The PDK used here is IHP SG13G2 with a modified .lib file: the timing, capacitance and power values were changed, while the .lef, .gds and wire RC files are unchanged. All results below are for the modified .lib, and differ from what the original PDK gives.

==> config.mk <==
export PLATFORM = ihp-sg13g2
export DESIGN_NAME = flag_branch_unit
export DESIGN_NICKNAME = d
export VERILOG_FILES = /design/src/rtl/cpu_pkg.sv /design/src/rtl/flag_branch_unit_cond_eval.sv /design/src/rtl/flag_branch_unit.sv
export SDC_FILE = /design/constraint.sdc
export NUM_CORES = 1
export LEC_CHECK = 0
export BUFFER_PORTS_ARGS = -buffer_cell sg13g2_buf_2
export CAP_MARGIN = 20
export CORE_AREA = 24 24 87 90
export CTS_CLUSTER_DIAMETER = 80
export DETAILED_ROUTE_END_ITERATION = 10
export DIE_AREA = 0 0 111 114
export GPL_TIMING_DRIVEN = 0
export LIB_FILES = /design/modified/sg13g2_stdcell_typ_1p20V_25C.lib
export PLACE_DENSITY = 0.8
export SLEW_MARGIN = 20
export SYNTH_ARGS = -nofsm -noshare
export SYNTH_HDL_FRONTEND = slang
export SYNTH_SLANG_ARGS = --single-unit
==> constraint.sdc <==
create_clock -name clk -period 2.3 [get_ports clk]
set_input_delay 0.115 -clock clk [delete_from_list [all_inputs] [get_ports clk]]
set_output_delay 0.115 -clock clk [all_outputs]
set_load 0.01 [all_outputs]
==> src/rtl/cpu_pkg.sv <==
// Shared types and constants for the LEGv8 branch and flag path.
package cpu_pkg;

    typedef enum logic [2:0] {
        BR_NONE   = 3'd0,
        BR_UNCOND = 3'd1,
        BR_CBZ    = 3'd2,
        BR_CBNZ   = 3'd3,
        BR_BCOND  = 3'd4
    } br_type_t;

    localparam logic [3:0] COND_EQ = 4'd0;
    localparam logic [3:0] COND_NE = 4'd1;
    localparam logic [3:0] COND_HS = 4'd2;
    localparam logic [3:0] COND_LO = 4'd3;
    localparam logic [3:0] COND_MI = 4'd4;
    localparam logic [3:0] COND_PL = 4'd5;
    localparam logic [3:0] COND_VS = 4'd6;
    localparam logic [3:0] COND_VC = 4'd7;
    localparam logic [3:0] COND_HI = 4'd8;
    localparam logic [3:0] COND_LS = 4'd9;
    localparam logic [3:0] COND_GE = 4'd10;
    localparam logic [3:0] COND_LT = 4'd11;
    localparam logic [3:0] COND_GT = 4'd12;
    localparam logic [3:0] COND_LE = 4'd13;
    localparam logic [3:0] COND_AL = 4'd14;

    localparam int unsigned FLAG_N = 3;
    localparam int unsigned FLAG_Z = 2;
    localparam int unsigned FLAG_C = 1;
    localparam int unsigned FLAG_V = 0;

endpackage

==> src/rtl/flag_branch_unit_cond_eval.sv <==
// LEGv8 condition-code evaluator: decides whether cond holds for an NZCV value.
module cond_eval
    import cpu_pkg::*;
(
    input  logic [3:0] cond,
    input  logic [3:0] nzcv,
    output logic       taken
);

    logic n;
    logic z;
    logic c;
    logic v;

    assign n = nzcv[FLAG_N];
    assign z = nzcv[FLAG_Z];
    assign c = nzcv[FLAG_C];
    assign v = nzcv[FLAG_V];

    // Map each condition code onto its flag expression; codes 14 and 15 always hold.
    always_comb begin
        taken = 1'b1;
        case (cond)
            COND_EQ: taken = z;
            COND_NE: taken = ~z;
            COND_HS: taken = c;
            COND_LO: taken = ~c;
            COND_MI: taken = n;
            COND_PL: taken = ~n;
            COND_VS: taken = v;
            COND_VC: taken = ~v;
            COND_HI: taken = c & ~z;
            COND_LS: taken = ~c | z;
            COND_GE: taken = (n == v);
            COND_LT: taken = (n != v);
            COND_GT: taken = ~z & (n == v);
            COND_LE: taken = z | (n != v);
            default: taken = 1'b1;
        endcase
    end

endmodule

==> src/rtl/flag_branch_unit.sv <==
// NZCV flag register, EX->ID flag forwarding, ID-stage branch resolution
// and the post-branch squash window.
module flag_branch_unit
    import cpu_pkg::*;
#(
    parameter int unsigned WIDTH        = 64,
    parameter int unsigned FLUSH_CYCLES = 1
) (
    input  logic             clk,
    input  logic             reset,
    input  logic             ex_valid,
    input  logic             ex_set_flags,
    input  logic [3:0]       ex_flags,
    input  logic             id_valid,
    input  logic [2:0]       id_br_type,
    input  logic [3:0]       id_cond,
    input  logic [WIDTH-1:0] id_operand,
    input  logic             stall,
    output logic [3:0]       flags,
    output logic             take_branch,
    output logic             squash
);

    typedef enum logic {
        IDLE  = 1'b0,
        FLUSH = 1'b1
    } state_t;

    state_t     state;
    logic [1:0] counter;
    logic       ex_writes;
    logic [3:0] eff_flags;
    logic       cond_taken;
    logic       op_zero;
    logic       br_taken;

    assign ex_writes = ex_valid & ex_set_flags;
    assign eff_flags = ex_writes ? ex_flags : flags;
    assign op_zero   = ~|id_operand;

    cond_eval u_cond_eval (
        .cond  (id_cond),
        .nzcv  (eff_flags),
        .taken (cond_taken)
    );

    // Raw branch outcome from the branch kind, before pipeline qualification.
    always_comb begin
        br_taken = 1'b0;
        case (id_br_type)
            BR_NONE:   br_taken = 1'b0;
            BR_UNCOND: br_taken = 1'b1;
            BR_CBZ:    br_taken = op_zero;
            BR_CBNZ:   br_taken = ~op_zero;
            BR_BCOND:  br_taken = cond_taken;
            default:   br_taken = 1'b0;
        endcase
    end

    // Wrong-path branches during FLUSH and stalled branches never redirect.
    assign take_branch = ~reset & id_valid & ~stall & (state == IDLE) & br_taken;

    // Architectural flag register, written by flag-setting EX instructions.
    always_ff @(posedge clk) begin
        if (reset) begin
            flags <= '0;
        end else if (ex_writes && !stall) begin
            flags <= ex_flags;
        end
    end

    // Squash window: FLUSH_CYCLES cycles of squash after a taken branch, frozen by stall.
    always_ff @(posedge clk) begin
        if (reset) begin
            state   <= IDLE;
            counter <= '0;
            squash  <= 1'b0;
        end else begin
            case (state)
                IDLE: begin
                    if (take_branch) begin
                        state   <= FLUSH;
                        counter <= 2'(FLUSH_CYCLES - 1);
                        squash  <= 1'b1;
                    end
                end
                FLUSH: begin
                    if (!stall) begin
                        if (counter == '0) begin
                            state  <= IDLE;
                            squash <= 1'b0;
                        end else begin
                            counter <= counter - 2'd1;
                        end
                    end
                end
                default: begin
                    state  <= IDLE;
                    squash <= 1'b0;
                end
            endcase
        end
    end

endmodule
==> ihp-sg13g2_excerpts/config.mk <==
# Some lines of ihp-sg13g2/config.mk
# The design's config.mk overrides what is set with ?=.
export DONT_USE_CELLS += \
sg13g2_lgcp_1 \
sg13g2_sighold \
sg13g2_slgcp_1 \
sg13g2_dfrbp_2
export IO_PLACER_V ?= Metal2
export IO_PLACER_H ?= Metal3
export CORE_MARGIN ?= 17.5
export PLACE_DENSITY ?= 0.65
export MIN_ROUTING_LAYER    ?= Metal2
export MAX_ROUTING_LAYER    ?= Metal5
==> ihp-sg13g2_excerpts/tech.lef <==
# Some lines of ihp-sg13g2/lef/sg13g2_tech.lef
LAYER Metal1
  TYPE ROUTING ;
  DIRECTION HORIZONTAL ;
  PITCH 0.42 ;
  WIDTH 0.16 ;
END Metal1
LAYER Metal2
  TYPE ROUTING ;
  DIRECTION VERTICAL ;
  PITCH 0.48 ;
  WIDTH 0.20 ;
END Metal2
LAYER Metal3
  TYPE ROUTING ;
  DIRECTION HORIZONTAL ;
  PITCH 0.42 ;
  WIDTH 0.20 ;
END Metal3
LAYER Metal4
  TYPE ROUTING ;
  DIRECTION VERTICAL ;
  PITCH 0.48 ;
  WIDTH 0.20 ;
END Metal4
LAYER Metal5
  TYPE ROUTING ;
  DIRECTION HORIZONTAL ;
  PITCH 0.42 ;
  WIDTH 0.20 ;
END Metal5
# Some lines of ihp-sg13g2/lef/sg13g2_stdcell.lef
SITE CoreSite
  CLASS CORE ;
  SIZE 0.48 BY 3.78 ;
END CoreSite
==> ihp-sg13g2_excerpts/setRC.tcl <==
# Some lines of ihp-sg13g2/setRC.tcl
# Resistance in kohm and capacitance in pF, per um of wire. Final timing uses extracted values instead.
set_layer_rc -layer Metal2 -resistance 2.53519E-03 -capacitance 1.69121E-04
set_layer_rc -layer Metal3 -resistance 1.54329E-03 -capacitance 1.82832E-04
set_layer_rc -layer Metal4 -resistance 6.31424E-04 -capacitance 1.66454E-04
set_layer_rc -layer Metal5 -resistance 6.84051E-04 -capacitance 8.57431E-05
set_wire_rc -signal -resistance 2.07259E-03 -capacitance 1.73072E-04
set_wire_rc -clock -resistance 2.48603E-03 -capacitance 1.44812E-04
==> ihp-sg13g2_excerpts/modified/cells.lib <==
/* modified .lib: these are not the original PDK's values */
/* An excerpt, not the whole library; the values are the modified ones that the flow read. Cells:
   for some kinds of gate, the type with the most instances after synthesis. Some cells of the worst
   setup path after synthesis are included. Some of that path's arcs have their delay table, with
   only the index points near the path's slews and loads. Of an arc's conditions, only those that
   set its delay on the path are kept. Further tables are examples, with their first few index
   points only. Everything else is left out. */
/* /design/modified/sg13g2_stdcell_typ_1p20V_25C.lib (modified) */
library (sg13g2_stdcell_typ_1p20V_25C) {
  delay_model : table_lookup;
  capacitive_load_unit (1,pf);
  leakage_power_unit : "1pW";
  time_unit : "1ns";
  voltage_unit : "1V";
  nom_voltage : 1.2;
  power_lut_template (POWER_7x7ds1) {
    variable_1 : input_transition_time;
    variable_2 : total_output_net_capacitance;
  }
  lu_table_template (TIMING_DELAY_7x7ds1) {
    variable_1 : input_net_transition;
    variable_2 : total_output_net_capacitance;
  }
  power_lut_template (passive_POWER_7x1ds1) {
    variable_1 : input_transition_time;
  }
  cell (sg13g2_a21oi_1) {
    area : 9.072;
    cell_leakage_power : 87.0025;
    pin (Y) {
      direction : "output";
      function : "!((A1*A2)+B1)";
    }
    pin (A1) {
      direction : "input";
      capacitance : 0.00250155;
    }
    pin (A2) {
      direction : "input";
      capacitance : 0.00253108;
    }
    pin (B1) {
      direction : "input";
      capacitance : 0.00238898;
    }
  }
  cell (sg13g2_a221oi_1) {
    area : 14.5152;
    pin (Y) {
      direction : "output";
      function : "!((A1*A2)+(B1*B2)+C1)";
      timing () {
        related_pin : "A2";
        timing_sense : negative_unate;
        timing_type : combinational;
        when : "(A1 * B1 * !B2 * !C1)";
        cell_rise (TIMING_DELAY_7x7ds1) {
          index_1 ("0.0186, 0.0966");
          index_2 ("0.001, 0.0234, 0.039");
          values ( \
            "0.169628, 0.455139, 0.651378", \
            "0.21291, 0.500218, 0.696753" \
          );
        }
      }
    }
    pin (A1) {
      direction : "input";
      capacitance : 0.00246224;
    }
    pin (A2) {
      direction : "input";
      capacitance : 0.00249205;
    }
    pin (B1) {
      direction : "input";
      capacitance : 0.00242736;
    }
    pin (B2) {
      direction : "input";
      capacitance : 0.00250709;
    }
    pin (C1) {
      direction : "input";
      capacitance : 0.0023704;
    }
  }
  cell (sg13g2_and2_1) {
    area : 9.072;
    cell_leakage_power : 71.5572;
    pin (X) {
      direction : "output";
      function : "(A*B)";
    }
    pin (A) {
      direction : "input";
      capacitance : 0.00200862;
    }
    pin (B) {
      direction : "input";
      capacitance : 0.00200353;
    }
  }
  cell (sg13g2_and4_1) {
    area : 14.5152;
    pin (X) {
      direction : "output";
      function : "(A*B*C*D)";
      timing () {
        related_pin : "D";
        timing_sense : positive_unate;
        timing_type : combinational;
        cell_rise (TIMING_DELAY_7x7ds1) {
          index_1 ("0.0186, 0.0966, 0.174");
          index_2 ("0.001, 0.0234, 0.039");
          values ( \
            "0.191347, 0.304846, 0.367218", \
            "0.229638, 0.343662, 0.40586", \
            "0.257761, 0.373218, 0.435401" \
          );
        }
      }
    }
    pin (A) {
      direction : "input";
      capacitance : 0.00187212;
    }
    pin (B) {
      direction : "input";
      capacitance : 0.00197167;
    }
    pin (C) {
      direction : "input";
      capacitance : 0.00196804;
    }
    pin (D) {
      direction : "input";
      capacitance : 0.00197433;
    }
  }
  cell (sg13g2_buf_4) {
    area : 14.5152;
    cell_leakage_power : 165.303;
    pin (X) {
      direction : "output";
      function : "A";
      timing () {
        related_pin : "A";
        timing_sense : positive_unate;
        timing_type : combinational;
        cell_rise (TIMING_DELAY_7x7ds1) {
          index_1 ("0.0186, 0.0966, 0.174");
          index_2 ("0.001, 0.0936");
          values ( \
            "0.0921215, 0.190414", \
            "0.146331, 0.24616", \
            "0.18469, 0.287734" \
          );
        }
      }
    }
    pin (A) {
      direction : "input";
      capacitance : 0.00403534;
    }
  }
  cell (sg13g2_dfrbpq_1) {
    area : 48.9888;
    cell_leakage_power : 479.885;
    pin (Q) {
      direction : "output";
      function : "IQ";
      timing () {
        related_pin : "CLK";
        timing_sense : non_unate;
        timing_type : rising_edge;
        cell_rise (TIMING_DELAY_7x7ds1) {
          index_1 ("0.0186, 0.0966");
          index_2 ("0.001, 0.0234, 0.039");
          values ( \
            "0.296993, 0.420956, 0.503257", \
            "0.368378, 0.493434, 0.575955" \
          );
        }
      }
    }
    pin (CLK) {
      direction : "input";
      capacitance : 0.00235423;
      internal_power () {
        rise_power (passive_POWER_7x1ds1) {
          index_1 ("0.0186, 0.0966");
          values ( \
            "0.0127038, 0.0122596" \
          );
        }
      }
    }
    pin (D) {
      direction : "input";
      capacitance : 0.00120668;
    }
    pin (RESET_B) {
      direction : "input";
      capacitance : 0.00432366;
    }
    ff (IQ,IQN) {
      clear : "RESET_B'";
      clocked_on : "CLK";
      next_state : "D";
    }
  }
  cell (sg13g2_inv_1) {
    area : 5.4432;
    cell_leakage_power : 45.9923;
    pin (Y) {
      direction : "output";
      function : "!(A)";
      timing () {
        related_pin : "A";
        timing_sense : negative_unate;
        timing_type : combinational;
        cell_rise (TIMING_DELAY_7x7ds1) {
          index_1 ("0.0186, 0.0966");
          index_2 ("0.001, 0.0234, 0.039");
          values ( \
            "0.0257059, 0.106121, 0.160171", \
            "0.0497917, 0.159224, 0.215427" \
          );
        }
      }
    }
    pin (A) {
      direction : "input";
      capacitance : 0.00329757;
    }
  }
  cell (sg13g2_mux2_1) {
    area : 18.144;
    cell_leakage_power : 238.949;
    pin (X) {
      direction : "output";
      function : "(!S*A0)+(S*A1)";
      timing () {
        related_pin : "S";
        timing_sense : negative_unate;
        timing_type : combinational;
        when : "(A0 * !A1)";
        cell_fall (TIMING_DELAY_7x7ds1) {
          index_1 ("0.174, 0.3294, 0.6408");
          index_2 ("0.001, 0.0234, 0.039");
          values ( \
            "0.274438, 0.367997, 0.419682", \
            "0.31777, 0.411463, 0.463007", \
            "0.381152, 0.474879, 0.526557" \
          );
        }
      }
      internal_power () {
        related_pin : "S";
        rise_power (POWER_7x7ds1) {
          index_1 ("0.0186, 0.0966");
          index_2 ("0.001, 0.0234");
          values ( \
            "0.010166, 0.0105923", \
            "0.0100637, 0.0104683" \
          );
        }
      }
    }
    pin (A0) {
      direction : "input";
      capacitance : 0.00275274;
    }
    pin (A1) {
      direction : "input";
      capacitance : 0.00285576;
    }
    pin (S) {
      direction : "input";
      capacitance : 0.00499981;
    }
  }
  cell (sg13g2_nand2_1) {
    area : 7.2576;
    cell_leakage_power : 37.373;
    pin (Y) {
      direction : "output";
      function : "!(A*B)";
    }
    pin (A) {
      direction : "input";
      capacitance : 0.00256848;
    }
    pin (B) {
      direction : "input";
      capacitance : 0.00265053;
    }
  }
  cell (sg13g2_nand3_1) {
    area : 9.072;
    pin (Y) {
      direction : "output";
      function : "!(A*B*C)";
      timing () {
        related_pin : "A";
        timing_sense : negative_unate;
        timing_type : combinational;
        cell_fall (TIMING_DELAY_7x7ds1) {
          index_1 ("0.0186, 0.0966");
          index_2 ("0.001, 0.0234");
          values ( \
            "0.0821484, 0.337054", \
            "0.129817, 0.405941" \
          );
        }
      }
    }
    pin (A) {
      direction : "input";
      capacitance : 0.002563;
    }
    pin (B) {
      direction : "input";
      capacitance : 0.00267845;
    }
    pin (C) {
      direction : "input";
      capacitance : 0.00265146;
    }
  }
  cell (sg13g2_nor4_1) {
    area : 10.8864;
    cell_leakage_power : 79.8094;
    pin (Y) {
      direction : "output";
      function : "!(A+B+C+D)";
      internal_power () {
        related_pin : "D";
        rise_power (POWER_7x7ds1) {
          index_1 ("0.0186, 0.0966, 0.174");
          index_2 ("0.001, 0.0234, 0.039");
          values ( \
            "0.00402611, 0.00436898, 0.00435589", \
            "0.0038373, 0.00411063, 0.00414489", \
            "0.00394999, 0.0040339, 0.00407191" \
          );
        }
      }
    }
    pin (A) {
      direction : "input";
      capacitance : 0.00304648;
    }
    pin (B) {
      direction : "input";
      capacitance : 0.00306306;
    }
    pin (C) {
      direction : "input";
      capacitance : 0.00303178;
    }
    pin (D) {
      direction : "input";
      capacitance : 0.00288924;
    }
  }
  cell (sg13g2_nor4_2) {
    area : 21.7728;
    pin (Y) {
      direction : "output";
      function : "!(A+B+C+D)";
      timing () {
        related_pin : "A";
        timing_sense : negative_unate;
        timing_type : combinational;
        cell_rise (TIMING_DELAY_7x7ds1) {
          index_1 ("0.0186, 0.0966");
          index_2 ("0.001, 0.0468");
          values ( \
            "0.199055, 0.691144", \
            "0.244621, 0.737695" \
          );
        }
      }
    }
    pin (A) {
      direction : "input";
      capacitance : 0.00587406;
    }
    pin (B) {
      direction : "input";
      capacitance : 0.0058315;
    }
    pin (C) {
      direction : "input";
      capacitance : 0.0057855;
    }
    pin (D) {
      direction : "input";
      capacitance : 0.00564465;
    }
  }
  cell (sg13g2_o21ai_1) {
    area : 9.072;
    cell_leakage_power : 83.5824;
    pin (Y) {
      direction : "output";
      function : "!((A1+A2)*B1)";
      timing () {
        related_pin : "A1";
        timing_sense : negative_unate;
        timing_type : combinational;
        cell_rise (TIMING_DELAY_7x7ds1) {
          index_1 ("0.0186, 0.0966, 0.174");
          index_2 ("0.001, 0.0234");
          values ( \
            "0.0808782, 0.270589", \
            "0.115371, 0.309799", \
            "0.1378, 0.343356" \
          );
        }
      }
    }
    pin (A1) {
      direction : "input";
      capacitance : 0.00266352;
    }
    pin (A2) {
      direction : "input";
      capacitance : 0.00263907;
    }
    pin (B1) {
      direction : "input";
      capacitance : 0.00253561;
    }
  }
  cell (sg13g2_or3_1) {
    area : 12.7008;
    cell_leakage_power : 71.9346;
    pin (X) {
      direction : "output";
      function : "(A+B+C)";
      timing () {
        related_pin : "B";
        timing_sense : positive_unate;
        timing_type : combinational;
        cell_fall (TIMING_DELAY_7x7ds1) {
          index_1 ("0.0186, 0.0966, 0.174");
          index_2 ("0.001, 0.0234, 0.039");
          values ( \
            "0.130669, 0.207156, 0.245752", \
            "0.159397, 0.236158, 0.275169", \
            "0.180712, 0.259086, 0.298355" \
          );
        }
      }
    }
    pin (A) {
      direction : "input";
      capacitance : 0.0022051;
    }
    pin (B) {
      direction : "input";
      capacitance : 0.00214849;
    }
    pin (C) {
      direction : "input";
      capacitance : 0.00204262;
    }
  }
  cell (sg13g2_tiehi) {
    area : 7.2576;
    cell_leakage_power : 33.0977;
    pin (L_HI) {
      direction : "output";
      function : "1";
    }
  }
  cell (sg13g2_xnor2_1) {
    area : 14.5152;
    cell_leakage_power : 153.866;
    pin (Y) {
      direction : "output";
      function : "!(A^B)";
      timing () {
        related_pin : "A";
        timing_sense : non_unate;
        timing_type : combinational;
        cell_rise (TIMING_DELAY_7x7ds1) {
          index_1 ("0.0186, 0.0966");
          index_2 ("0.001, 0.0234");
          values ( \
            "0.0614676, 0.210649", \
            "0.0925897, 0.246999" \
          );
        }
      }
    }
    pin (A) {
      direction : "input";
      capacitance : 0.00511583;
    }
    pin (B) {
      direction : "input";
      capacitance : 0.00463036;
    }
  }
}
Results with the modified .lib:
# The excerpt's cells in the synthesized netlist
synth_cell_usage:
  columns: ["cell", "n", "total_area_um2"]
  rows:
  - ["nor4_1", 10, 108.9]
  - ["dfrbpq_1", 8, 391.9]
  - ["nand2_1", 8, 58.1]
  - ["nor4_2", 6, 130.6]
  - ["mux2_1", 6, 108.9]
  - ["a21oi_1", 6, 54.4]
  - ["o21ai_1", 5, 45.4]
  - ["inv_1", 4, 21.8]
  - ["a221oi_1", 3, 43.5]
  - ["xnor2_1", 3, 43.5]
  - ["or3_1", 2, 25.4]
  - ["and2_1", 2, 18.1]
  - ["nand3_1", 2, 18.1]
  - ["and4_1", 1, 14.5]
  - ["buf_4", 1, 14.5]
  - ["tiehi", 1, 7.3]
  - ["types not in the excerpt (10)", 21, 259.5]
  - ["total", 89, 1364.4]

# Worst setup path after synthesis, arc by arc
# OpenSTA, ideal clock, no wires.
synth_launch:
  path_kind: "input-to-reg"
  port_arrival_ns: 0.1150
synth_arcs:
  columns: ["cell", "pins", "edge_in_out", "input_transition_ns", "fanout", "load_cap_pF", "cell_delay_ns"]
  rows:
  - ["nor4_2", "A->Y", "fall->rise", 0.0000, 1, 0.0020, 0.1991]
  - ["and4_1", "D->X", "rise->rise", 0.1426, 1, 0.0026, 0.2545]
  - ["nand3_1", "A->Y", "rise->fall", 0.0534, 1, 0.0058, 0.1607]
  - ["nor4_2", "B->Y", "fall->rise", 0.1635, 1, 0.0050, 0.3057]
  - ["mux2_1", "S->X", "rise->fall", 0.2334, 2, 0.0042, 0.3042]
  - ["or3_1", "B->X", "fall->fall", 0.0547, 1, 0.0024, 0.1489]
  - ["a221oi_1", "A2->Y", "fall->rise", 0.0339, 1, 0.0012, 0.1806]
synth_capture:
  arrival_ns: 1.6689
  t_required_ns: 2.0158
  slack_ns: 0.3470

Results with the modified .lib:
==> metrics.csv <==
stage,metric,value,unit
status,status,finished clean,
cells_and_area,filler cell count in the final layout,202,
timing,final worst slack,0.1157,ns
routing,final wirelength,5754,µm
die,Core Region,3803,µm²
timing,Final setup viols,0,
pwr,P_leak,0.06363,µW
timing,Post-Route Skew,0.008569,ns
synthesis,most common library cells after synthesis,"nor4_1 (10), dfrbpq_1 (8), nand2_1 (8)",
worst_setup_path,critical path's largest stage delay,0.31,ns
placed_design,Cell Count Post-Placement,184,
cells_and_area,layout cell share with drive strength beyond 1,54.69,%
worst_setup_path,critical path data required time,2.28,ns
hold_path,Worst Hold Class,in -> reg,
routing,routed wire length on Metal4,157,µm
placed_design,I/O Buffers,86,
worst_setup_path,CP Launch Type,primary input,
timing,Rel. slew slack,88.60,%
synthesis,Seq cells post-synth,8,
pwr,Power Total,421.5,µW
pwr,Worst VDD drop,2691,µV
routing,Via density,5.474,
synthesis,cells after synthesis,89,
worst_setup_path,Crit Path Class,in -> reg,
routing,router iterations before antenna repair,4,
routing,Metal3 WL,2617,µm
timing,period utilization,94.97,%
cells_and_area,"Cell Count, Final, Fillers Out",192,
placed_design,GP Congestion,0.6568,
die,Die Y,114,µm
cells_and_area,ANT cells,0,
synthesis,post-synth cell types,26,
worst_setup_path,Worst Path Max Fanout,8,
worst_setup_path,CP max-delay cell,mux2_1,
timing,Final Slew Violations,0,
clocking,Clock Path Buffers,2,
synthesis,predominant post-synthesis flop cell,dfrbpq_1,
clocking,CTS Root Cell,buf_2,
grt,initial antenna violation count,0,
routing,DRT iter0 DRCs,88,
clocking,worst skew pair latency,0.20,ns
grt,number of global-route vias before repair,1043,
worst_setup_path,"Cell Chain, Critical Path","buf_2, nand2_2, buf_4, buf_2, mux2_1, mux4_1, xor2_1, a221oi_1, or4_1, buf_1, buf_1, and2_1",
die,die area,12650,µm²
placed_design,dpl ws,0.05083,ns
die,Ports,87,
cells_and_area,Final Util,60.97,%
clocking,clk slew on worst S/H paths,0.07,ns
routing,remaining antenna violation count after routing,0,
routing,Via Count,1051,
placed_design,dpl hpwl,5249,µm
cells_and_area,Area growth syn-to-layout,69.95,%
timing,max-fanout violation count,0,
synthesis,share of the synthesized area in the top cell type,28.72,%
die,tap cells,0,
clocking,H-tree depth,1,
synthesis,Yosys top cell by area,dfrbpq_1,
die,Initial Utilization,35.88,%
worst_setup_path,Worst Setup End Kind,flop,
synthesis,sequential fraction of the synthesis area,28.72,%
routing,wire length on Metal2,2979,µm
clocking,CTS buffer count,3,
pwr,PwrDens,181.8,nW/µm²
grt,largest net degree at the start of global routing,9,
die,Die Wd,111,µm
synthesis,mapped cell area,1364,µm²
timing,Final min period,2.184,ns
grt,first-pass GRT wire length,8085,µm
clocking,CTS tree,built,
synthesis,synth top area cells,"dfrbpq_1 (29%), nor4_2 (9.6%), nor4_1 (8.0%)",
timing,Worst Max-Slew Pin Slew,0.2859,ns
synthesis,mean post-synth cell area,15.33,µm²
timing,final hold vios,0,
routing,WL per Instance,29.97,µm
grt,GRT Total Usage,6.072,%
timing,fmax,457.8,MHz
routing,drt drc,0,
cells_and_area,Nets,275,
job,max_cap viols,0,
worst_setup_path,"Arr. time, crit path",2.16,ns
die,Rows,16,
synthesis,Yosys warnings,1,
grt,gr ovfl total,0,
clocking,clk sinks,8,
synthesis,most common cell in the netlist,nor4_1,
clocking,# hold bufs at CTS,0,
-- per-stage QoR --
step | hold slack [ns] | TNS [ns] | area, µm²
final | 0.09986 | 0 | 2319
after global routing | 0.09113 | -0.06565 | 2319
after CTS | 0.1012 | 0 | 2237
after detailed placement | 0.3351 | 0 | 2210
after global placement | 0.4104 | 0 | 2195
after floorplan | 0.2081 | 0 | 1415
-- worst max-delay path, delay by kind of cell --
| family | cells | cell delay, ns |
|---|---|---|
| AOI/OAI and AO/OA | 1 | 0.27 |
| and+or+nand+nor | 3 | 0.39 |
| muxes | 2 | 0.60 |
| xor gates and xnor gates | 1 | 0.12 |
| buffers and inverters | 5 | 0.67 |
-- report_power, final --
group / internal [µW] / switching (µW) / total (µW)
Combinational: 89.3 / 36.8 / 126
Sequential: 221 / 1.83 / 223
Clock: 44.2 / 28.3 / 72.5
Total: 355 / 66.9 / 421
-- flip-flops by register name, summed over array words and instances, names as in the netlist --
register / count
state: 1
counter: 2
squash: 1
flags: 4
-- layer usage --
| layer | GRT usage, % | part of all wire, % | vias up |
|---|---|---|---|
| Metal3 | 9.008 | 45 | 26 |
| Metal1 | - | - | 550 |
| Metal2 | 16.20 | 52 | 475 |
| Metal4 | 0.07713 | 2.7 | 0 |
| Metal5 | 0 | 0 | - |
-- kinds of logic (layout without fill, tap and decap cells) --
logic type / count (synthesis) / in the layout / synth area share [%]
compound gates: 14 / 14 / 10.51
flops: 8 / 8 / 28.72
buf+inv: 5 / 101 / 2.660
mux: 8 / 8 / 13.56
simple gates: 49 / 49 / 39.76
xor+xnor: 4 / 4 / 4.255
other cells: 1 / 8 / 0.5319
-- path summary, 6_finish.rpt --
check                        startpoint                 endpoint  slack (ns)  cells after the start
setup / recovery           ex_set_flags  counter[1]$_SDFFE_PP0P_        0.12                     12
hold / removal                    reset         state$_SDFF_PP0_         0.1                      2
setup reg to reg  flags[3]$_SDFFE_PP0P_      squash$_SDFFE_PP0P_        0.12                      9
hold reg to reg     squash$_SDFFE_PP0P_      squash$_SDFFE_PP0P_        0.57                      2
-- what timing repair did --
action | in CTS | in global routing
resized for setup | 0 | 8
setup buffers | 0 | 5
setup endpoints to repair | 0 | 1
-- final cells by class --
cell class | count | area, µm² | area share (%)
clock buffer | 3 | 27.22 | 1.174
tie | 8 | 58.06 | 2.504
sequential | 8 | 395.5 | 17.06
multi-input combinational | 75 | 968.9 | 41.78
timing repair buffer | 93 | 832.8 | 35.92
inverter | 4 | 21.77 | 0.9390
buffer | 1 | 14.52 | 0.6260
-- layout by cell type, fill, tap and decap left out, types with 2 or more instances in the layout --
cell type	n
o21ai_1	5
and2_1	2
nor4_1	7
a221oi_1	3
nor3_1	3
nor4_2	9
buf_1	6
xnor2_1	3
tiehi	8
mux4_1	2
dfrbpq_2	2
nand2_1	8
nand2b_1	2
mux2_1	6
inv_1	4
or3_1	2
a21oi_1	6
nor2b_1	2
nand3_1	2
nor2_1	4
dfrbpq_1	6
buf_2	90
nand4_1	2
(Power assumes the default switching activity.)
